This design was run with modified .lib files in place of the original ASAP7 PDK's. Gate delays, capacitances and power were changed (see the excerpt below), so these are not the results of the original ASAP7. The PDK's .lef, .gds and wire RC files are unchanged.

`src/rtl/univ_shift_seq_pkg.sv`:
```
// Shared definitions for the universal shift register: op codes, FSM states
// and the reserved-op predicate.
package shift_pkg;

    typedef enum logic [2:0] {
        OP_SLL = 3'b000,
        OP_SRL = 3'b001,
        OP_SRA = 3'b010,
        OP_ROL = 3'b011,
        OP_ROR = 3'b100
    } op_t;

    typedef enum logic [1:0] {
        ST_IDLE  = 2'b00,
        ST_SHIFT = 2'b01,
        ST_DONE  = 2'b10
    } state_t;

    function automatic logic is_reserved_op(input logic [2:0] op);
        return op > 3'(OP_ROR);
    endfunction

endpackage

```
`src/rtl/univ_shift_seq_step_mux.sv`:
```
// Single-step shift datapath: per-bit mux choosing the left or right
// neighbour (with fill bit) according to the operation.
module shift_step_mux
    import shift_pkg::*;
#(
    parameter int WIDTH = 8
) (
    input  logic [WIDTH-1:0] o,
    input  logic [2:0]       op,
    input  logic             IL,
    input  logic             IR,
    output logic [WIDTH-1:0] nxt,
    output logic             so
);

    localparam int M = WIDTH - 1;

    logic             lsb_fill;
    logic             msb_fill;
    logic             go_left;
    logic             go_right;
    logic [WIDTH-1:0] from_below;
    logic [WIDTH-1:0] from_above;

    always_comb begin
        lsb_fill = IR;
        msb_fill = IL;
        go_left  = 1'b0;
        go_right = 1'b0;
        so       = 1'b0;
        case (op)
            OP_SLL: begin go_left  = 1'b1; lsb_fill = IR;   so = o[M]; end
            OP_ROL: begin go_left  = 1'b1; lsb_fill = o[M]; so = o[M]; end
            OP_SRL: begin go_right = 1'b1; msb_fill = IL;   so = o[0]; end
            OP_SRA: begin go_right = 1'b1; msb_fill = o[M]; so = o[0]; end
            OP_ROR: begin go_right = 1'b1; msb_fill = o[0]; so = o[0]; end
            default: ;
        endcase
    end

    // Neighbour vectors: bit i of from_below is o[i-1], of from_above is o[i+1].
    assign from_below = {o[M-1:0], lsb_fill};
    assign from_above = {msb_fill, o[M:1]};

    for (genvar i = 0; i < WIDTH; i++) begin : g_bit
        assign nxt[i] = go_left  ? from_below[i] :
                        go_right ? from_above[i] : o[i];
    end

endmodule

```
`src/rtl/univ_shift_seq.sv`:
```
// Universal shift register with start/busy/done sequencing; performs one
// single-bit shift step per clock for the requested amount.
module univ_shift_seq
    import shift_pkg::*;
#(
    parameter int WIDTH = 8,
    parameter int AW    = $clog2(WIDTH) + 1
) (
    input  logic             clk,
    input  logic             reset,
    input  logic [WIDTH-1:0] In,
    input  logic             IL,
    input  logic             IR,
    input  logic             load,
    input  logic             start,
    input  logic [2:0]       op,
    input  logic [AW-1:0]    amt,
    output logic [WIDTH-1:0] out,
    output logic             so,
    output logic             busy,
    output logic             done,
    output logic             err
);

    state_t           state;
    state_t           state_nxt;
    logic [AW-1:0]    cnt;
    logic [2:0]       op_q;
    logic [WIDTH-1:0] step_word;
    logic             step_so;

    shift_step_mux #(.WIDTH(WIDTH)) u_mux (
        .o   (out),
        .op  (op_q),
        .IL  (IL),
        .IR  (IR),
        .nxt (step_word),
        .so  (step_so)
    );

    always_ff @(posedge clk or negedge reset) begin
        if (!reset) begin
            state <= ST_IDLE;
            out   <= '0;
            so    <= 1'b0;
            cnt   <= '0;
            op_q  <= '0;
        end else begin
            state <= state_nxt;
            case (state)
                ST_IDLE: begin
                    if (load) begin
                        out <= In;
                    end else if (start) begin
                        op_q <= op;
                        cnt  <= amt;
                    end
                end
                ST_SHIFT: begin
                    out <= step_word;
                    so  <= step_so;
                    cnt <= cnt - 1'b1;
                end
                default: ;
            endcase
        end
    end

    always_comb begin
        state_nxt = state;
        busy      = 1'b0;
        done      = 1'b0;
        err       = 1'b0;
        case (state)
            ST_IDLE: begin
                if (!load && start) begin
                    // Zero-length and reserved requests skip straight to completion.
                    if (amt == '0 || is_reserved_op(op))
                        state_nxt = ST_DONE;
                    else
                        state_nxt = ST_SHIFT;
                end
            end
            ST_SHIFT: begin
                busy = 1'b1;
                if (cnt == AW'(1))
                    state_nxt = ST_DONE;
            end
            ST_DONE: begin
                done      = 1'b1;
                err       = is_reserved_op(op_q);
                state_nxt = ST_IDLE;
            end
            default: state_nxt = ST_IDLE;
        endcase
    end

endmodule

```
`config.mk`:
```
export PLATFORM = asap7
export DESIGN_NAME = univ_shift_seq
export DESIGN_NICKNAME = d
export VERILOG_FILES = /design/src/rtl/univ_shift_seq_pkg.sv /design/src/rtl/univ_shift_seq_step_mux.sv /design/src/rtl/univ_shift_seq.sv
export SDC_FILE = /design/constraint.sdc
export NUM_CORES = 1
export LEC_CHECK = 0
export BC_NLDM_LIB_FILES = /design/modified/asap7sc7p5t_AO_RVT_FF_nldm_211120.lib /design/modified/asap7sc7p5t_INVBUF_RVT_FF_nldm_220122.lib /design/modified/asap7sc7p5t_OA_RVT_FF_nldm_211120.lib /design/modified/asap7sc7p5t_SIMPLE_RVT_FF_nldm_211120.lib /design/modified/asap7sc7p5t_SEQ_RVT_FF_nldm_220123.lib
export BUFFER_PORTS_ARGS = -buffer_cell BUFx2_ASAP7_75t_R
export CORE_UTILIZATION = 51
export CORNER = BC
export CTS_BUF_LIST = BUFx8_ASAP7_75t_R
export CTS_CLUSTER_SIZE = 12
export DETAILED_ROUTE_END_ITERATION = 8
export HOLD_SLACK_MARGIN = 2.0
export PLACE_DENSITY = 0.77
export SLEW_MARGIN = 10
export SYNTH_ARGS = -nofsm -noshare
export SYNTH_HDL_FRONTEND = slang
export SYNTH_HIERARCHICAL = 1
export SYNTH_MINIMUM_KEEP_SIZE = 0
export SYNTH_SLANG_ARGS = --single-unit
```
`constraint.sdc`:
```
# times in ps, capacitances in fF
create_clock -name clk -period 260 [get_ports clk]
set_clock_uncertainty 20 [all_clocks]
set_input_delay 26 -clock clk [delete_from_list [all_inputs] [get_ports clk]]
set_output_delay 26 -clock clk [all_outputs]
set_load 2 [all_outputs]
```
`asap7_excerpts/config.mk`:
```
# Some lines of asap7/config.mk
# The design's config.mk overrides what is set with ?=.
export DONT_USE_CELLS          = *x1p*_ASAP7* *xp*_ASAP7*
export DONT_USE_CELLS          += SDF* ICG*
export MIN_ROUTING_LAYER       ?= M2
export MIN_CLK_ROUTING_LAYER   ?= M4
export MAX_ROUTING_LAYER       ?= M7
```
`asap7_excerpts/tech.lef`:
```
# Some lines of asap7/lef/asap7_tech_1x_201209.lef
LAYER M2
  TYPE ROUTING ;
  DIRECTION HORIZONTAL ;
  WIDTH 0.018 ;
  PITCH 0.045 0.036 ;
END M2
LAYER M3
  TYPE ROUTING ;
  DIRECTION VERTICAL ;
  PITCH 0.036 ;
  WIDTH 0.018 ;
END M3
LAYER M4
  TYPE ROUTING ;
  DIRECTION HORIZONTAL ;
  PITCH 0.048 ;
  WIDTH 0.024 ;
END M4
LAYER M5
  TYPE ROUTING ;
  DIRECTION VERTICAL ;
  PITCH 0.048 ;
  WIDTH 0.024 ;
END M5
LAYER M6
  TYPE ROUTING ;
  DIRECTION HORIZONTAL ;
  PITCH 0.064 ;
  WIDTH 0.032 ;
END M6
LAYER M7
  TYPE ROUTING ;
  DIRECTION VERTICAL ;
  PITCH 0.064 ;
  WIDTH 0.032 ;
  TYPE ROUTING ;
  DIRECTION VERTICAL ;
END M7
# Some lines of asap7/lef/asap7sc7p5t_28_R_1x_220121a.lef
SITE asap7sc7p5t
  CLASS CORE ;
  SIZE 0.054 BY 0.270 ;
END asap7sc7p5t
```
`asap7_excerpts/setRC.tcl`:
```
# Some lines of asap7/setRC.tcl
# Resistance in kohm and capacitance in fF, per um of wire. Final timing uses extracted values instead.
set_layer_rc -layer M2 -resistance 4.62311E-02 -capacitance 1.84542E-01
set_layer_rc -layer M3 -resistance 3.63251E-02 -capacitance 1.53955E-01
set_layer_rc -layer M4 -resistance 2.03083E-02 -capacitance 1.89434E-01
set_layer_rc -layer M5 -resistance 1.93005E-02 -capacitance 1.71593E-01
set_layer_rc -layer M6 -resistance 1.18619E-02 -capacitance 1.76146E-01
set_layer_rc -layer M7 -resistance 1.25311E-02 -capacitance 1.47030E-01
set_wire_rc -signal -resistance 3.23151E-02 -capacitance 1.73323E-01
set_wire_rc -clock -resistance 5.13971E-02 -capacitance 1.44549E-01
```
`asap7_excerpts/modified/cells.lib`:
```
/* modified .lib (not the original values) */
/* Excerpt of the modified library that the flow read. Cells: for some kinds of gate, the type with
   the most total area after synthesis of the first run. Some cells of the worst setup path after
   layout of the first run are included. Some of that path's arcs have their delay table, with only
   the index points near the path's slews and loads. Where several tables fit an arc's edges, the
   slowest sets its delay; tables that set no delay on this path are left out. The other tables are
   samples, cut to their first index points. All files have the units and conditions of the first.
   Other cells, attributes and tables are omitted. */
/* /design/modified/asap7sc7p5t_AO_RVT_FF_nldm_211120.lib (modified) */
library (asap7sc7p5t_AO_RVT_FF_nldm_211120) {
  delay_model : table_lookup;
  capacitive_load_unit (1,ff);
  leakage_power_unit : "1pW";
  time_unit : "1ps";
  voltage_unit : "1V";
  nom_voltage : 0.77;
  lu_table_template (delay_template_7x7_x1) {
    variable_1 : input_net_transition;
    variable_2 : total_output_net_capacitance;
  }
  power_lut_template (power_template_7x7_x1) {
    variable_1 : input_transition_time;
    variable_2 : total_output_net_capacitance;
  }
  cell (AO21x1_ASAP7_75t_R) {
    area : 0.08748;
    leakage_power () {
      value : 77.9143;
    }
    pin (Y) {
      direction : output;
      function : "(A1 * A2) + (B)";
      max_capacitance : 46.08;
      internal_power () {
        related_pin : "B";
        when : "(!A1 * !A2)";
        rise_power (power_template_7x7_x1) {
          index_1 ("5, 10, 20");
          index_2 ("0.72, 1.44, 2.88");
          values ( \
            "0.130791, 0.136944, 0.14228", \
            "0.124511, 0.129574, 0.135097", \
            "0.120834, 0.125424, 0.131256" \
          );
        }
      }
    }
    pin (A1) {
      direction : input;
      capacitance : 0.489806;
    }
    pin (A2) {
      direction : input;
      capacitance : 0.500997;
    }
    pin (B) {
      direction : input;
      capacitance : 0.501226;
    }
  }
  cell (AO22x1_ASAP7_75t_R) {
    area : 0.13122;
    pin (Y) {
      direction : output;
      function : "(A1 * A2) + (B1 * B2)";
      max_capacitance : 46.08;
      timing () {
        related_pin : "A2";
        timing_sense : positive_unate;
        timing_type : combinational;
        when : "(A1 * !B1 * !B2)";
        cell_rise (delay_template_7x7_x1) {
          index_1 ("5, 10, 20");
          index_2 ("0.72, 1.44");
          values ( \
            "15.3955, 17.726", \
            "16.7239, 19.0453", \
            "19.4983, 21.8157" \
          );
        }
      }
    }
    pin (A1) {
      direction : input;
      capacitance : 0.327946;
    }
    pin (A2) {
      direction : input;
      capacitance : 0.356363;
    }
    pin (B1) {
      direction : input;
      capacitance : 0.347194;
    }
    pin (B2) {
      direction : input;
      capacitance : 0.368242;
    }
  }
}
/* /design/modified/asap7sc7p5t_INVBUF_RVT_FF_nldm_220122.lib (modified) */
library (asap7sc7p5t_INVBUF_RVT_FF_nldm_211120) {
  lu_table_template (delay_template_7x7_x1) {
    variable_1 : input_net_transition;
    variable_2 : total_output_net_capacitance;
  }
  cell (BUFx6f_ASAP7_75t_R) {
    area : 0.1458;
    leakage_power () {
      value : 172.214;
    }
    pin (Y) {
      direction : output;
      function : "A";
      max_capacitance : 184.32;
      timing () {
        related_pin : "A";
        timing_sense : positive_unate;
        timing_type : combinational;
        cell_rise (delay_template_7x7_x1) {
          index_1 ("5, 10");
          index_2 ("2.88, 5.76, 11.52");
          values ( \
            "15.875, 18.2872, 22.4584", \
            "18.1124, 20.5123, 24.6474" \
          );
        }
      }
    }
    pin (A) {
      direction : input;
      capacitance : 1.3065;
    }
  }
  cell (INVx1_ASAP7_75t_R) {
    area : 0.04374;
    leakage_power () {
      value : 19.8959;
    }
    pin (Y) {
      direction : output;
      function : "!A";
      max_capacitance : 46.08;
    }
    pin (A) {
      direction : input;
      capacitance : 0.55381;
    }
  }
  cell (INVx2_ASAP7_75t_R) {
    area : 0.05832;
    pin (Y) {
      direction : output;
      function : "!A";
      max_capacitance : 92.16;
      timing () {
        related_pin : "A";
        timing_sense : negative_unate;
        timing_type : combinational;
        cell_rise (delay_template_7x7_x1) {
          index_1 ("10, 20, 40");
          index_2 ("2.88, 5.76, 11.52");
          values ( \
            "12.6233, 18.249, 29.5466", \
            "16.6691, 23.4416, 34.734", \
            "22.1276, 31.3169, 44.9082" \
          );
        }
      }
    }
    pin (A) {
      direction : input;
      capacitance : 1.06956;
    }
  }
}
/* /design/modified/asap7sc7p5t_OA_RVT_FF_nldm_211120.lib (modified) */
library (asap7sc7p5t_OA_RVT_FF_nldm_211120) {
  lu_table_template (delay_template_7x7_x1) {
    variable_1 : input_net_transition;
    variable_2 : total_output_net_capacitance;
  }
  power_lut_template (power_template_7x7_x1) {
    variable_1 : input_transition_time;
    variable_2 : total_output_net_capacitance;
  }
  cell (OA211x2_ASAP7_75t_R) {
    area : 0.11664;
    leakage_power () {
      value : 53.8363;
    }
    pin (Y) {
      direction : output;
      function : "(A1 * B * C) + (A2 * B * C)";
      max_capacitance : 92.16;
      timing () {
        related_pin : "A1";
        timing_sense : positive_unate;
        timing_type : combinational;
        cell_rise (delay_template_7x7_x1) {
          index_1 ("5, 10, 20");
          index_2 ("1.44, 2.88");
          values ( \
            "22.4564, 25.8025", \
            "24.1033, 27.3383", \
            "27.274, 30.5876" \
          );
        }
      }
      internal_power () {
        related_pin : "C";
        when : "(!A1 * A2 * B)";
        rise_power (power_template_7x7_x1) {
          index_1 ("5, 10");
          index_2 ("1.44, 2.88, 5.76");
          values ( \
            "0.295083, 0.302797, 0.31467", \
            "0.292346, 0.299799, 0.311775" \
          );
        }
      }
    }
    pin (A1) {
      direction : input;
      capacitance : 0.633164;
    }
    pin (A2) {
      direction : input;
      capacitance : 0.66739;
    }
    pin (B) {
      direction : input;
      capacitance : 0.51131;
    }
    pin (C) {
      direction : input;
      capacitance : 0.523295;
    }
  }
}
/* /design/modified/asap7sc7p5t_SIMPLE_RVT_FF_nldm_211120.lib (modified) */
library (asap7sc7p5t_SIMPLE_RVT_FF_nldm_250407) {
  lu_table_template (delay_template_7x7) {
    variable_1 : input_net_transition;
    variable_2 : total_output_net_capacitance;
  }
  cell (AND3x1_ASAP7_75t_R) {
    area : 0.08748;
    cell_leakage_power : 52.8755;
    leakage_power () {
      value : 52.8755;
    }
    pin (Y) {
      direction : output;
      function : "(A * B * C)";
      max_capacitance : 46.08;
      timing () {
        related_pin : "C";
        timing_sense : positive_unate;
        timing_type : combinational;
        cell_rise (delay_template_7x7) {
          index_1 ("10, 20, 40");
          index_2 ("0.72, 1.44");
          values ( \
            "26.1719, 29.9943", \
            "27.9338, 31.7691", \
            "30.4727, 34.4151" \
          );
        }
      }
    }
    pin (A) {
      direction : input;
      capacitance : 0.516124;
    }
    pin (B) {
      direction : input;
      capacitance : 0.483833;
    }
    pin (C) {
      direction : input;
      capacitance : 0.509879;
    }
  }
  cell (NAND2x1_ASAP7_75t_R) {
    area : 0.08748;
    cell_leakage_power : 53.3066;
    leakage_power () {
      value : 53.3066;
    }
    pin (Y) {
      direction : output;
      function : "(!A) + (!B)";
      max_capacitance : 46.08;
      timing () {
        related_pin : "A";
        timing_sense : negative_unate;
        timing_type : combinational;
        cell_rise (delay_template_7x7) {
          index_1 ("5, 10, 20");
          index_2 ("0.72, 1.44");
          values ( \
            "9.46103, 11.9038", \
            "11.4607, 13.918", \
            "14.999, 17.9229" \
          );
        }
      }
    }
    pin (A) {
      direction : input;
      capacitance : 1.2732;
    }
    pin (B) {
      direction : input;
      capacitance : 1.27505;
    }
  }
  cell (NOR2x1_ASAP7_75t_R) {
    area : 0.08748;
    cell_leakage_power : 29.8174;
    leakage_power () {
      value : 29.8174;
    }
    pin (Y) {
      direction : output;
      function : "(!A * !B)";
      max_capacitance : 46.08;
      timing () {
        related_pin : "A";
        timing_sense : negative_unate;
        timing_type : combinational;
        cell_rise (delay_template_7x7) {
          index_1 ("5, 10, 20");
          index_2 ("0.72, 1.44");
          values ( \
            "9.06105, 11.5838", \
            "10.6886, 13.2919", \
            "12.7854, 15.8892" \
          );
        }
      }
    }
    pin (A) {
      direction : input;
      capacitance : 1.13302;
    }
    pin (B) {
      direction : input;
      capacitance : 1.14836;
    }
  }
  cell (OR3x1_ASAP7_75t_R) {
    area : 0.08748;
    cell_leakage_power : 40.0437;
    leakage_power () {
      value : 40.0437;
    }
    pin (Y) {
      direction : output;
      function : "(A) + (B) + (C)";
      max_capacitance : 46.08;
    }
    pin (A) {
      direction : input;
      capacitance : 0.666769;
    }
    pin (B) {
      direction : input;
      capacitance : 0.625451;
    }
    pin (C) {
      direction : input;
      capacitance : 0.659193;
    }
  }
  cell (OR4x1_ASAP7_75t_R) {
    area : 0.10206;
    pin (Y) {
      direction : output;
      function : "(A) + (B) + (C) + (D)";
      max_capacitance : 46.08;
      timing () {
        related_pin : "A";
        timing_sense : positive_unate;
        timing_type : combinational;
        cell_rise (delay_template_7x7) {
          index_1 ("10, 20");
          index_2 ("0.72, 1.44");
          values ( \
            "19.1029, 22.5582", \
            "22.3951, 25.9192" \
          );
        }
      }
    }
    pin (A) {
      direction : input;
      capacitance : 0.670069;
    }
    pin (B) {
      direction : input;
      capacitance : 0.625918;
    }
    pin (C) {
      direction : input;
      capacitance : 0.624581;
    }
    pin (D) {
      direction : input;
      capacitance : 0.643052;
    }
  }
  cell (TIEHIx1_ASAP7_75t_R) {
    area : 0.04374;
    cell_leakage_power : 0.78701;
    leakage_power () {
      value : 0.78701;
    }
    pin (H) {
      direction : output;
      function : "1";
    }
  }
  cell (XOR2x2_ASAP7_75t_R) {
    area : 0.16038;
    cell_leakage_power : 108.827;
    leakage_power () {
      value : 108.827;
    }
    pin (Y) {
      direction : output;
      function : "(A * !B) + (!A * B)";
      max_capacitance : 92.16;
      timing () {
        related_pin : "A";
        timing_sense : non_unate;
        timing_type : combinational;
        cell_rise (delay_template_7x7) {
          index_1 ("20, 40");
          index_2 ("1.44, 2.88");
          values ( \
            "48.4963, 53.1307", \
            "55.2439, 59.8418" \
          );
        }
      }
    }
    pin (A) {
      direction : input;
      capacitance : 1.09541;
    }
    pin (B) {
      direction : input;
      capacitance : 1.18991;
    }
  }
}
/* /design/modified/asap7sc7p5t_SEQ_RVT_FF_nldm_220123.lib (modified) */
library (asap7sc7p5t_SEQ_RVT_FF_nldm_220123) {
  lu_table_template (delay_template_7x7) {
    variable_1 : input_net_transition;
    variable_2 : total_output_net_capacitance;
  }
  power_lut_template (passive_power_template_7x1) {
    variable_1 : input_transition_time;
  }
  cell (DFFASRHQNx1_ASAP7_75t_R) {
    area : 0.37908;
    leakage_power () {
      value : 99.1489;
    }
    pin (QN) {
      direction : output;
      function : "IQN";
      max_capacitance : 46.08;
      timing () {
        related_pin : "CLK";
        timing_sense : non_unate;
        timing_type : rising_edge;
        cell_fall (delay_template_7x7) {
          index_1 ("5, 10, 20");
          index_2 ("0.72, 1.44, 2.88");
          values ( \
            "55.514, 61.4699, 71.07", \
            "57.843, 63.8064, 73.4076", \
            "62.1023, 68.0563, 77.6706" \
          );
        }
      }
    }
    pin (CLK) {
      direction : input;
      capacitance : 0.583656;
      internal_power () {
        when : "(!D * !RESETN * !SETN * !QN)";
        rise_power (passive_power_template_7x1) {
          index_1 ("5, 10, 20");
          values ( \
            "0.24084, 0.237355, 0.23398" \
          );
        }
      }
    }
    pin (D) {
      direction : input;
      capacitance : 0.723178;
    }
    pin (RESETN) {
      direction : input;
      capacitance : 0.931374;
    }
    pin (SETN) {
      direction : input;
      capacitance : 1.35077;
    }
    ff (IQN,IQNN) {
      clear : "!SETN";
      clocked_on : "CLK";
      next_state : "!D";
      preset : "!RESETN";
    }
  }
}
```
# results with the modified .lib
# Use of the excerpt's cells after synthesis of the first run
# synth_cells_by_type
cell	n	total_area_um2
DFFASRHQNx1	18	6.823
AO21x1	28	2.449
OA211x2	11	1.283
INVx1	21	0.919
BUFx6f	6	0.875
AND3x1	9	0.787
AO22x1	6	0.787
OR3x1	8	0.700
NOR2x1	5	0.437
XOR2x2	2	0.321
OR4x1	3	0.306
NAND2x1	3	0.262
INVx2	2	0.117
TIEHIx1	1	0.044
other types (17)	42	4.578
all cells	165	20.689

# Cell delays on the worst setup path of the routed design of the first run
# Loads are pin plus wire capacitance. Wire resistance can move a delay away from a plain table lookup.
# layout_path_start
path_type	flip-flop to flip-flop
launch_clk_at_ps	49.4
# layout_arcs
cell	pins	edges	wire_delay_in_ps	input_transition_ps	fanout	output_load_fF	cell_delay_ps	t_out_ps
DFFASRHQNx1	CLK->QN	rise->fall	0.0	16.4	2	1.99	70.1	119.5
INVx2	A->Y	fall->rise	0.2	34.3	5	5.07	26.9	146.5
XOR2x2	A->Y	rise->rise	0.3	35.1	1	0.61	50.9	197.7
OR2x2	B->Y	rise->rise	0.0	12.0	2	1.28	25.4	223.2
AND3x1	C->Y	rise->rise	0.1	12.6	1	0.76	26.8	250.1
OR4x1	A->Y	rise->rise	0.1	14.5	1	0.59	19.9	270.1
AO21x1	A2->Y	rise->rise	0.0	10.7	1	0.46	12.6	282.8
AO22x1	A2->Y	rise->rise	0.0	6.1	1	0.75	15.8	298.6
# layout_path_end
arrival_ps	298.6
t_required_ps	271.6
slack_ps	-27.0

# results with the modified .lib
==> out/results.md, run 1 <==
| Result | Reported |
| --- | --- |
| Final Hold Violating Endpoints | 0 |
| Number of warning messages in the yosys log | 33 |
| Worst Tran Pin Value | 97.4 ps |
| Type of the setup path with the least slack | flip-flop to flip-flop |
| Syn-to-layout area delta | 40.8% |
| Synthesized instance count | 165 |
| M3 WL post-DR | 275 um |
| Setup repair after global routing missed its margin | true |
| Power density over cell area | 34800 mW/mm^2 |
| Cell leakage power | 10.9 nW |
| M3 capacity usage during global routing | 21.4% |
| Area taken by flip-flops and latches | 6.82 um^2 |
| Type of destination of the critical path | flip-flop |
| Netlist area before placement | 20.7 um^2 |
| Die outline width | 8.37 um |
| Post-detailed-route count of antenna-violating nets | 0 |
| Leading post-synthesis cells by cell area | DFFASRHQNx1 33%, AO21x1 12%, OA211x2 6.2% |
| CTS tree | built |
| Maximum fanout encountered on the critical timing path | 5 |
| Core region area | 39.2 um^2 |
| Number of buffers created by CTS | 3 |
| Clock sink total | 18 |
| Leading cell type in the layout, fill and taps excluded | BUFx2 |
| M4 Resource Use GR | 2.96% |
| Vias in the first global route | 1866 |
| Bufs and invs on worst path | 1 |
| Fraction of layout instances using a drive strength above 1 | 48.2% |
| Maximum number of pins on one net before global-route repair | 19 |
| Average routed wire per standard cell | 1.69 um |
| Cells along the critical path | INVx2, XOR2x2, OR2x2, AND3x1, OR4x1, AO21x1, AO22x1 |
| Average cell area after synthesis | 0.125 um^2 |
| Class of the tightest hold or removal check | primary input to flip-flop |
| Die area | 70.0 um^2 |
| Max Root-Sink Buffers | 2 |
| Remaining DRCs | 0 |
| Post-synthesis sequential area ratio | 33.0% |
| Post-synth top area share | 33.0% |
| Number of different library cells in the post-synthesis netlist | 31 |
| Leftover overflow at the end of global routing | 0 |
| PnR worst setup slack | -27.0 ps |
| M4 Wirelength | 53 um |
| H-tree Lvls | 1 |
| Count of non-filler cells in the finished layout | 301 |
| Height of the chip | 8.37 um |
| Achievable clock frequency | 3480 MHz |
| Routability congestion estimate | 0.519 |
| Vias/cell | 6.48 |
| Busiest layer in global routing | M3 |
| Detailed-route wire length | 510 um |
| Count of antenna diodes in the layout | 0 |
| Violated checks | negative setup slack |
| Most frequent cells in the layout | 55 x BUFx2, 28 x AO21x1, 19 x BUFx3 |
| Biggest area consumer among synthesized cells | DFFASRHQNx1 |
| Routed length on M2 | 167 um |
| Skew-Pair Late Insertion Delay | 49 ps |
| Critical Path Slowest Stage Cell | DFFASRHQNx1 |
| Worst Setup Start Kind | flip-flop |
| Slowest cell delay on critical path | 70 ps |
| I/O Buffers | 32 |
| Number of nets at the end of the flow | 278 |
| Final number of setup-violating endpoints | 10 |
| Clock slew at the register clock pins of the worst setup and hold paths | 16 ps |
| Family with the most delay on the worst path | simple AND/OR/NAND/NOR gates |
| Required time worst endpoint | 272 ps |
| Number of iterations in the first detailed-routing pass | 4 |
| Number of filler instances in the final layout | 204 |
| # IOs | 33 |
| Placement row count | 23 |
| Initial core utilization | 52.7% |
| Detailed placer's ending HPWL | 365 um |
| Inst Count DP | 265 |
| Multi-input gate area in the final layout | 11.4 um^2 |
| Final worst-path cycle share | 110% |
| Max_cap viols | 0 |
| Vias after detailed routing | 1951 |
| Peak supply drop | 9.21 mV |
| Number of storage elements in the synthesis netlist | 18 |
| Critical path data arrival time | 299 ps |
| Clock root buffer master | BUFx8 |
| Wire length of the first global-routing pass | 839 um |
| Worst slack at placement | -25.0 ps |
| Slew Limit Headroom | 69.6% |
| M2 Usage GRT | 18.8% |
| Pins Over Slew Limit | 0 |
| Final Critical Period | 287 ps |
| GRT Total Usage | 9.45% |
| DRC marker count from the first detailed-route iteration | 44 |
| Result of the run | complete, but fails checks |
-- sequential cells by signal, indices dropped and copies added, names as in the netlist --
signal,flops
out,8
op_q,3
state,2
cnt,4
so,1
-- final timing paths --
| path | cells past startpoint | start | slack (ps) | end |
|---|---|---|---|---|
| worst min-delay path | 4 | amt[3] | 2 | cnt[3] |
| min in group asynchronous | 4 | reset | 11 | out[5] |
| worst max-delay path | 7 | op_q[1] | -27 | out[0] |
| max in group asynchronous | 4 | reset | 183 | cnt[3] |
| worst min register to register | 1 | out[4] | 33 | out[4] |
| worst max register to register | 7 | op_q[1] | -27 | out[0] |
-- stage by stage --
| stage | setup TNS [ps] | instance area, um^2 | total power [mW] | util, % | hold slack, ps |
|---|---|---|---|---|---|
| final | -202 | 29.1 | 1.01 | 74.2 | 2.48 |
| after global routing | -250 | 29.1 | 1.05 | 74.2 | 2.80 |
| after CTS | -189 | 28.5 | 0.984 | 72.6 | 2.35 |
| after detailed placement | -162 | 25.4 | 0.866 | 64.8 | 15.3 |
| after global placement | -119 | 25.4 | 0.854 | 64.8 | 14.8 |
| after floorplan | -214 | 21.5 | 0.760 | - | -19.7 |
-- tightest hold or removal path: cells and delay by family --
family	cells	cell delay, ps
buffers and inverters	2	34
AO/OA/AOI/OAI	2	31
-- layout make-up --
class / count / share of cell area, %
Inverter: 24 / 4.15
Clock buffer: 3 / 1.80
Multi-Input combinational cell: 108 / 39.0
Tie cell: 18 / 2.70
Sequential cell: 18 / 23.4
Timing Repair Buffer: 84 / 24.3
Tap cell: 46 / 4.60
-- cell families after synthesis --
kind of cell	Yosys count	share of synthesized area, %
AND/OR/NAND/NOR	42	18.4
AO/OA/AOI/OAI	63	33.7
buffers and inverters	38	12.4
XOR/XNOR	3	2.33
flip-flops	18	33.0
other	1	0.211
-- cells in the mapped netlist --
master / instances
AND2x2: 8
AND3x1: 9
AND4x1: 4
AND4x2: 1
AO21x1: 28
AO221x1: 1
AO22x1: 6
AO32x1: 1
AO33x2: 1
AOI211x1: 1
AOI21x1: 1
AOI22x1: 3
BUFx2: 8
BUFx6f: 6
DFFASRHQNx1: 18
INVx1: 21
INVx2: 2
INVx3: 1
NAND2x1: 3
NOR2x1: 5
OA211x2: 11
OA21x2: 2
OA22x2: 1
OAI21x1: 2
OAI22x1: 5
OR2x2: 1
OR3x1: 8
OR4x1: 3
TIEHIx1: 1
XNOR2x2: 1
XOR2x2: 2
-- metal layers --
layer,up-vias,part of all wire [%]
M3,143,54
M2,1046,33
M1,748,-
M4,14,10
M7,-,0
M5,0,2.5
M6,0,0
-- power by group --
| group | switching (mW) | total, mW | internal, mW |
|---|---|---|---|
| clock network | 0.0367 | 0.0795 | 0.0428 |
| registers | 0.0332 | 0.163 | 0.130 |
| logic | 0.365 | 0.771 | 0.407 |
-- timing repair --
item	in CTS	in global routing
pin swaps	3	3
setup endpoints to repair	11	13
setup buffers	6	2
hold buffers	25	0
endpoints found under the hold margin	35	0
resized for setup	6	12
Power figures use the tool's default switching activity.
==> run 2, diff against run 1 <==
--- a/config.mk
+++ b/config.mk
@@ -5,15 +5,16 @@
 export SDC_FILE = /design/constraint.sdc
 export NUM_CORES = 1
 export LEC_CHECK = 0
+export ABC_AREA = 1
 export BC_NLDM_LIB_FILES = /design/modified/asap7sc7p5t_AO_RVT_FF_nldm_211120.lib /design/modified/asap7sc7p5t_INVBUF_RVT_FF_nldm_220122.lib /design/modified/asap7sc7p5t_OA_RVT_FF_nldm_211120.lib /design/modified/asap7sc7p5t_SIMPLE_RVT_FF_nldm_211120.lib /design/modified/asap7sc7p5t_SEQ_RVT_FF_nldm_220123.lib
 export BUFFER_PORTS_ARGS = -buffer_cell BUFx2_ASAP7_75t_R
-export CORE_UTILIZATION = 51
+export CORE_UTILIZATION = 30
 export CORNER = BC
 export CTS_BUF_LIST = BUFx8_ASAP7_75t_R
 export CTS_CLUSTER_SIZE = 12
 export DETAILED_ROUTE_END_ITERATION = 8
 export HOLD_SLACK_MARGIN = 2.0
-export PLACE_DENSITY = 0.77
+export PLACE_DENSITY = 0.49
 export SLEW_MARGIN = 10
 export SYNTH_ARGS = -nofsm -noshare
 export SYNTH_HDL_FRONTEND = slang
# results with the modified .lib
==> run 2 against run 1 <==
  * The flow still finishes with violations (negative setup slack)
  * Total power up 16%
  * Clock power up 7.7%
  * Hold slack better by 1.2 ps
  * Design area grew 23%
  * Largest cell class unchanged
  * Utilization is 30 points lower
  * Synthesized area rose by 20%
  * Highest routed layer unchanged
  * Non-clock buffer count grew 20
  * Combinational power is 21% higher
==> out/results.md, run 2 <==
| Result | Reported |
| --- | --- |
| Clock root buffer master | BUFx8 |
| Number of nets at the end of the flow | 345 |
| I/O Buffers | 32 |
| Number of storage elements in the synthesis netlist | 18 |
| Max reg flops | 8 |
| Post-synthesis sequential area ratio | 27.6% |
| Count of non-filler cells in the finished layout | 389 |
| Terminus of the critical flop-to-flop path | out[7] |
| Number of different library cells in the post-synthesis netlist | 27 |
| Violated checks | negative setup slack |
| Vias/cell | 5.25 |
| Number of warning messages in the yosys log | 33 |
| Core region area | 80.4 um^2 |
| Most frequent cells in the layout | 66 x BUFx2, 42 x INVx1, 39 x AOI21x1 |
| Top FF cell, synth | DFFASRHQNx1 |
| DRC marker count from the first detailed-route iteration | 7 |
| Leading post-synthesis cells by cell area | DFFASRHQNx1 28%, AOI21x1 18%, INVx1 9.7% |
| Remaining DRCs | 0 |
| M4 Wirelength | 22 um |
| Leftover overflow at the end of global routing | 0 |
| Power Internal | 582 uW |
| Class of the tightest hold or removal check | primary input to flip-flop |
| Number of cells on the worst reg-to-reg path | 11 |
| Average routed wire per standard cell | 1.30 um |
| Synth top cells by count | 55 x INVx1, 39 x AOI21x1, 22 x NOR2x1, 18 x DFFASRHQNx1, 9 x AOI211x1 |
| Fraction of registers with async set or reset after synthesis | 100% |
| Setup repair after global routing missed its margin | true |
| Biggest area consumer among synthesized cells | DFFASRHQNx1 |
| Reg-to-reg startpoint | op_q[0] |
| Worst Tran Pin Value | 101 ps |
| PnR worst setup slack | -31.9 ps |
| Slew Limit Headroom | 68.4% |
| Setup slack of the most critical reg-to-reg path | -32 ps |
| Detailed-route wire length | 507 um |
| Relative contribution of the clock network to total power | 7.3% |
| Post-synth top area share | 27.6% |
| Number of buffers created by CTS | 3 |
| Post-detailed-route count of antenna-violating nets | 0 |
| M3 WL post-DR | 278 um |
| Worst Setup Start Kind | flip-flop |
| Cell leakage power | 12.0 nW |
| Result of the run | complete, but fails checks |
| Syn-to-layout area delta | 44.7% |
| Number of iterations in the first detailed-routing pass | 2 |
| Gate power share | 79.2% |
| Depth of the worst hold-timing path | 5 |
| Vias in the first global route | 2099 |
| Maximum fanout encountered on the critical timing path | 4 |
| # IOs | 33 |
| Worst min-delay path startpoint | op[1] |
| Final worst-path cycle share | 112% |
| Type of the setup path with the least slack | flip-flop to flip-flop |
| Pins Over Slew Limit | 0 |
| Dominant cell by count in the synthesized netlist | INVx1 |
| Average cell area after synthesis | 0.121 um^2 |
| Total power after layout | 1.18 mW |
| GRT Total Usage | 5.55% |
| Type of destination of the critical path | flip-flop |
| Final Hold Violating Endpoints | 0 |
| Routability congestion estimate | 0.512 |
| H-tree Lvls | 1 |
| Initial core utilization | 30.8% |
| Achievable clock frequency | 3430 MHz |
| Fraction of layout instances using a drive strength above 1 | 45.8% |
| Synthesized instance count | 205 |
| Leading cell type in the layout, fill and taps excluded | BUFx2 |
| Height of the chip | 11.1 um |
| Count of antenna diodes in the layout | 0 |
| Sequential group share of total power | 13.6% |
| Register bank with the most flops | out |
| Final Critical Period | 292 ps |
| Die area | 123 um^2 |
| End-of-flow core utilization | 44.5% |
| Power density over cell area | 33000 mW/mm^2 |
| Placement row count | 33 |
| Peak supply drop | 5.73 mV |
| Routed length on M2 | 193 um |
| Net Sw Frac | 50.7% |
| Endpoint of the worst hold path | op_q[1] |
| Skew-Pair Late Insertion Delay | 50 ps |
| Netlist area before placement | 24.7 um^2 |
| Wire length of the first global-routing pass | 894 um |
| Final number of setup-violating endpoints | 8 |
| Max_cap viols | 0 |
| Vias after detailed routing | 2041 |
| Critical path data arrival time | 303 ps |
| Die outline width | 11.1 um |
| CTS tree | built |
| Clock sink total | 18 |
| Max Root-Sink Buffers | 2 |
| Clock slew at the register clock pins of the worst setup and hold paths | 17 ps |
| Maximum number of pins on one net before global-route repair | 19 |
| Largest registers | out x8, cnt x4, op_q x3 |
| Inst Count DP | 335 |
| Required time worst endpoint | 272 ps |
| Detailed placer's ending HPWL | 386 um |
| Total net switching power | 599 uW |
run 2: through the flow:
step	worst slack, ps	hold WS [ps]	instance area, um^2	TNS (ps)
floorplan	-18.1	-19.7	25.5	-105
global placement	-36.4	15.4	30.7	-233
detailed placement	-37.3	17.2	30.7	-248
CTS	-31.6	3.45	35.5	-186
global route	-40.4	3.95	35.8	-282
finish	-31.9	3.63	35.8	-188
run 2: power groups by stage:
stage / Clock [mW] / Combinational (mW) / Sequential, mW
6_report: 0.0856 / 0.935 / 0.160
5_1_grt: 0.0903 / 0.992 / 0.164
4_1_cts: 0.0862 / 0.929 / 0.161
3_5_place_dp: 0 / 0.827 / 0.169
3_3_place_gp: 0 / 0.826 / 0.169
2_1_floorplan: 0 / 0.690 / 0.166
run 2: what timing repair did:
item	4_1_cts	5_1_grt
setup buffers	11	2
pin swaps	22	5
gates cloned	1	0
resized for setup	18	5
endpoints found under the hold margin	35	0
hold buffers	36	0
endpoints found under the setup margin	11	11
run 2: cells by family (layout without fill, tap and decap cells):
| kind of cell | after synthesis | after routing | synth area share, % |
|---|---|---|---|
| and+or+nand+nor | 35 | 35 | 14.5 |
| buffers and inverters | 72 | 172 | 18.3 |
| DFF | 18 | 18 | 27.6 |
| other | 1 | 18 | 0.177 |
| AOI/OAI and AO/OA | 79 | 80 | 39.4 |
run 2: worst max-delay path: stages, from the launching register on:
cell         delay [ps]
DFFASRHQNx1          70
INVx2                25
INVx3                16
BUFx6f               23
AOI21x1              20
BUFx3                26
OA21x2               20
OAI21x1               8
AOI21x1              12
INVx2                 9
AOI21x1               8
AO22x2               16
run 2: worst max-delay path by stage:
stage,from,end,slack (ps),cells past startpoint
2_1_floorplan,op_q[1],out[0],-18,12
3_3_place_gp,op_q[0],out[0],-36,12
3_5_place_dp,op_q[0],out[0],-37,12
4_1_cts,op_q[0],out[7],-32,11
5_1_grt,op_q[0],out[7],-40,11
6_report,op_q[0],out[7],-32,11
run 2: routing by layer:
layer	vias up	global-route usage, %	share of wire [%]
M4	20	1.64	4.3
M6	0	0	0
M1	868	-	-
M3	50	12.6	55
M7	-	0	0
M5	0	0.990	2.4
M2	1103	11.4	38
run 2: final cells by class:
class | count | area [um^2]
tie cells | 18 | 0.787
fillers | 484 | 44.6
well taps | 66 | 1.92
inverters | 64 | 3.46
multi-input cells | 115 | 13.6
clock buffers | 3 | 0.525
clock inverters | 1 | 0.0583
flip-flops and latches | 18 | 6.82
repair buffers | 104 | 8.60
==> run 3, diff against run 2 <==
--- a/config.mk
+++ b/config.mk
@@ -7,7 +7,7 @@
 export LEC_CHECK = 0
 export ABC_AREA = 1
 export BC_NLDM_LIB_FILES = /design/modified/asap7sc7p5t_AO_RVT_FF_nldm_211120.lib /design/modified/asap7sc7p5t_INVBUF_RVT_FF_nldm_220122.lib /design/modified/asap7sc7p5t_OA_RVT_FF_nldm_211120.lib /design/modified/asap7sc7p5t_SIMPLE_RVT_FF_nldm_211120.lib /design/modified/asap7sc7p5t_SEQ_RVT_FF_nldm_220123.lib
-export BUFFER_PORTS_ARGS = -buffer_cell BUFx2_ASAP7_75t_R
+export BUFFER_PORTS_ARGS = -buffer_cell BUFx3_ASAP7_75t_R
 export CORE_UTILIZATION = 30
 export CORNER = BC
 export CTS_BUF_LIST = BUFx8_ASAP7_75t_R
# results with the modified .lib
==> run 3 against run 2 <==
  * The run still ends with negative setup slack unresolved
  * Final cell count is 0.51% higher
  * Largest power group unchanged
  * Setup slack better by 7.7 ps
  * Highest routed layer unchanged
  * First-iteration DRC count rose to 4.6 times the previous value
  * Via count down 0.24%
==> out/results.md, run 3 (synthesis gave the netlist of run 2 again) <==
| Result | Reported |
| --- | --- |
| Largest registers | out x8, cnt x4, op_q x3 |
| Leftover overflow at the end of global routing | 0 |
| Worst Tran Pin Value | 103 ps |
| Routability congestion estimate | 0.518 |
| Clock root buffer master | BUFx8 |
| Max_cap viols | 0 |
| Required time worst endpoint | 272 ps |
| Leading cell type in the layout, fill and taps excluded | BUFx3 |
| Initial core utilization | 30.8% |
| Skew-Pair Late Insertion Delay | 49 ps |
| Number of buffers created by CTS | 3 |
| Achievable clock frequency | 3520 MHz |
| Post-detailed-route count of antenna-violating nets | 0 |
| Register bank with the most flops | out |
| Clock sink total | 18 |
| Type of the setup path with the least slack | flip-flop to flip-flop |
| Core region area | 80.4 um^2 |
| Max Root-Sink Buffers | 2 |
| Setup repair after global routing missed its margin | true |
| PnR worst setup slack | -24.2 ps |
| Final Hold Violating Endpoints | 0 |
| Post-Place Cell Area | 31.1 um^2 |
| DRC marker count from the first detailed-route iteration | 32 |
| Maximum fanout encountered on the critical timing path | 5 |
| I/O Buffers | 32 |
| Wire length of the first global-routing pass | 902 um |
| Max reg flops | 8 |
| Die area | 123 um^2 |
| Slew Limit Headroom | 67.8% |
| Final cell area excluding filler cells | 36.8 um^2 |
| Final Critical Period | 284 ps |
| Vias in the first global route | 2080 |
| Fraction of layout instances using a drive strength above 1 | 47.7% |
| Die outline width | 11.1 um |
| Detailed-route wire length | 513 um |
| Violated checks | negative setup slack |
| GRT Total Usage | 5.59% |
| CTS tree | built |
| Cell leakage power | 12.7 nW |
| Peak supply drop | 5.88 mV |
| Number of iterations in the first detailed-routing pass | 3 |
| Placement row count | 33 |
| Remaining DRCs | 0 |
| Detailed placer's ending HPWL | 385 um |
| TNS Setup | -180 ps |
| Syn-to-layout area delta | 48.7% |
| Power density over cell area | 33400 mW/mm^2 |
| H-tree Lvls | 1 |
| Vias/cell | 5.21 |
| Number of nets at the end of the flow | 348 |
| Pins Over Slew Limit | 0 |
| Maximum number of pins on one net before global-route repair | 19 |
| Count of antenna diodes in the layout | 0 |
| Count of non-filler cells in the finished layout | 391 |
| Most frequent cells in the layout | 62 x BUFx3, 43 x INVx1, 39 x AOI21x1 |
| Height of the chip | 11.1 um |
| Critical path data arrival time | 296 ps |
| # IOs | 33 |
| Clock slew at the register clock pins of the worst setup and hold paths | 16 ps |
| Vias after detailed routing | 2036 |
| Class of the tightest hold or removal check | primary input to flip-flop |
| Worst Setup Start Kind | flip-flop |
| Result of the run | complete, but fails checks |
| Type of destination of the critical path | flip-flop |
| Average routed wire per standard cell | 1.31 um |
| Final worst-path cycle share | 109% |
| Final number of setup-violating endpoints | 9 |
| Inst Count DP | 335 |
## run 3: cell types whose count changed in the layout (fill, tap and decap cells not counted), sizes merged
cell / change
BUF: +2
## run 3: worst max-delay path, stage by stage (launching register included)
cell	delay, ps
DFFASRHQNx1	69
INVx2	24
BUFx6f	24
NOR2x2	10
AOI22x1	19
BUFx6f	29
INVx11	10
AOI21x1	10
AOI21x1	9
INVx3	9
INVx3	7
AOI21x1	8
AO22x2	16
## run 3: metal layers
metal	global-route usage (%)	wire [um]
M2	11.0	190
M3	13.0	280
M6	0	0
M5	1.06	13
M7	0	0
M4	1.74	29
## run 3: path summary, 6_finish.rpt
kind	from	to	slack (ps)	cells after the start
setup reg to reg	op_q[1]	out[0]	-24	12
setup / recovery	op_q[1]	out[0]	-24	12
min in group asynchronous	reset	out[6]	7	4
hold / removal	op[1]	op_q[1]	3	5
hold reg to reg	cnt[3]	cnt[3]	49	2
max in group asynchronous	reset	out[0]	183	4
## run 3: cell type report
cell class / instances / area [um^2]
tie cells: 18 / 0.787
repair buffers: 106 / 9.23
flip-flops and latches: 18 / 6.82
repair inverters: 1 / 0.0875
well taps: 66 / 1.92
fillers: 501 / 43.6
multi-input cells: 115 / 14.0
clock buffers: 3 / 0.525
inverters: 64 / 3.46
## run 3: timing repair
item	in CTS	in global routing
cloned	2	0
setup endpoints to repair	11	11
hold endpoints to repair	35	0
setup buffers	15	2
hold buffers	35	0
gates resized for setup	24	3
pin swaps	18	6
## run 3: metrics by stage
| stage | utilization [%] | total power [mW] | hold slack, ps | worst slack (ps) |
|---|---|---|---|---|
| after floorplan | - | 0.856 | -19.7 | -18.1 |
| after global placement | 38.7 | 1.01 | 5.86 | -36.3 |
| after detailed placement | 38.7 | 1.01 | 5.99 | -38.1 |
| after CTS | 45.5 | 1.23 | 2.17 | -26.0 |
| after global routing | 45.8 | 1.29 | 3.85 | -34.2 |
| final | 45.8 | 1.23 | 2.63 | -24.2 |
## run 3: power by group
| group | internal (mW) | switching [mW] |
|---|---|---|
| Combinational | 0.435 | 0.554 |
| Clock | 0.0429 | 0.0381 |
| Sequential | 0.131 | 0.0300 |
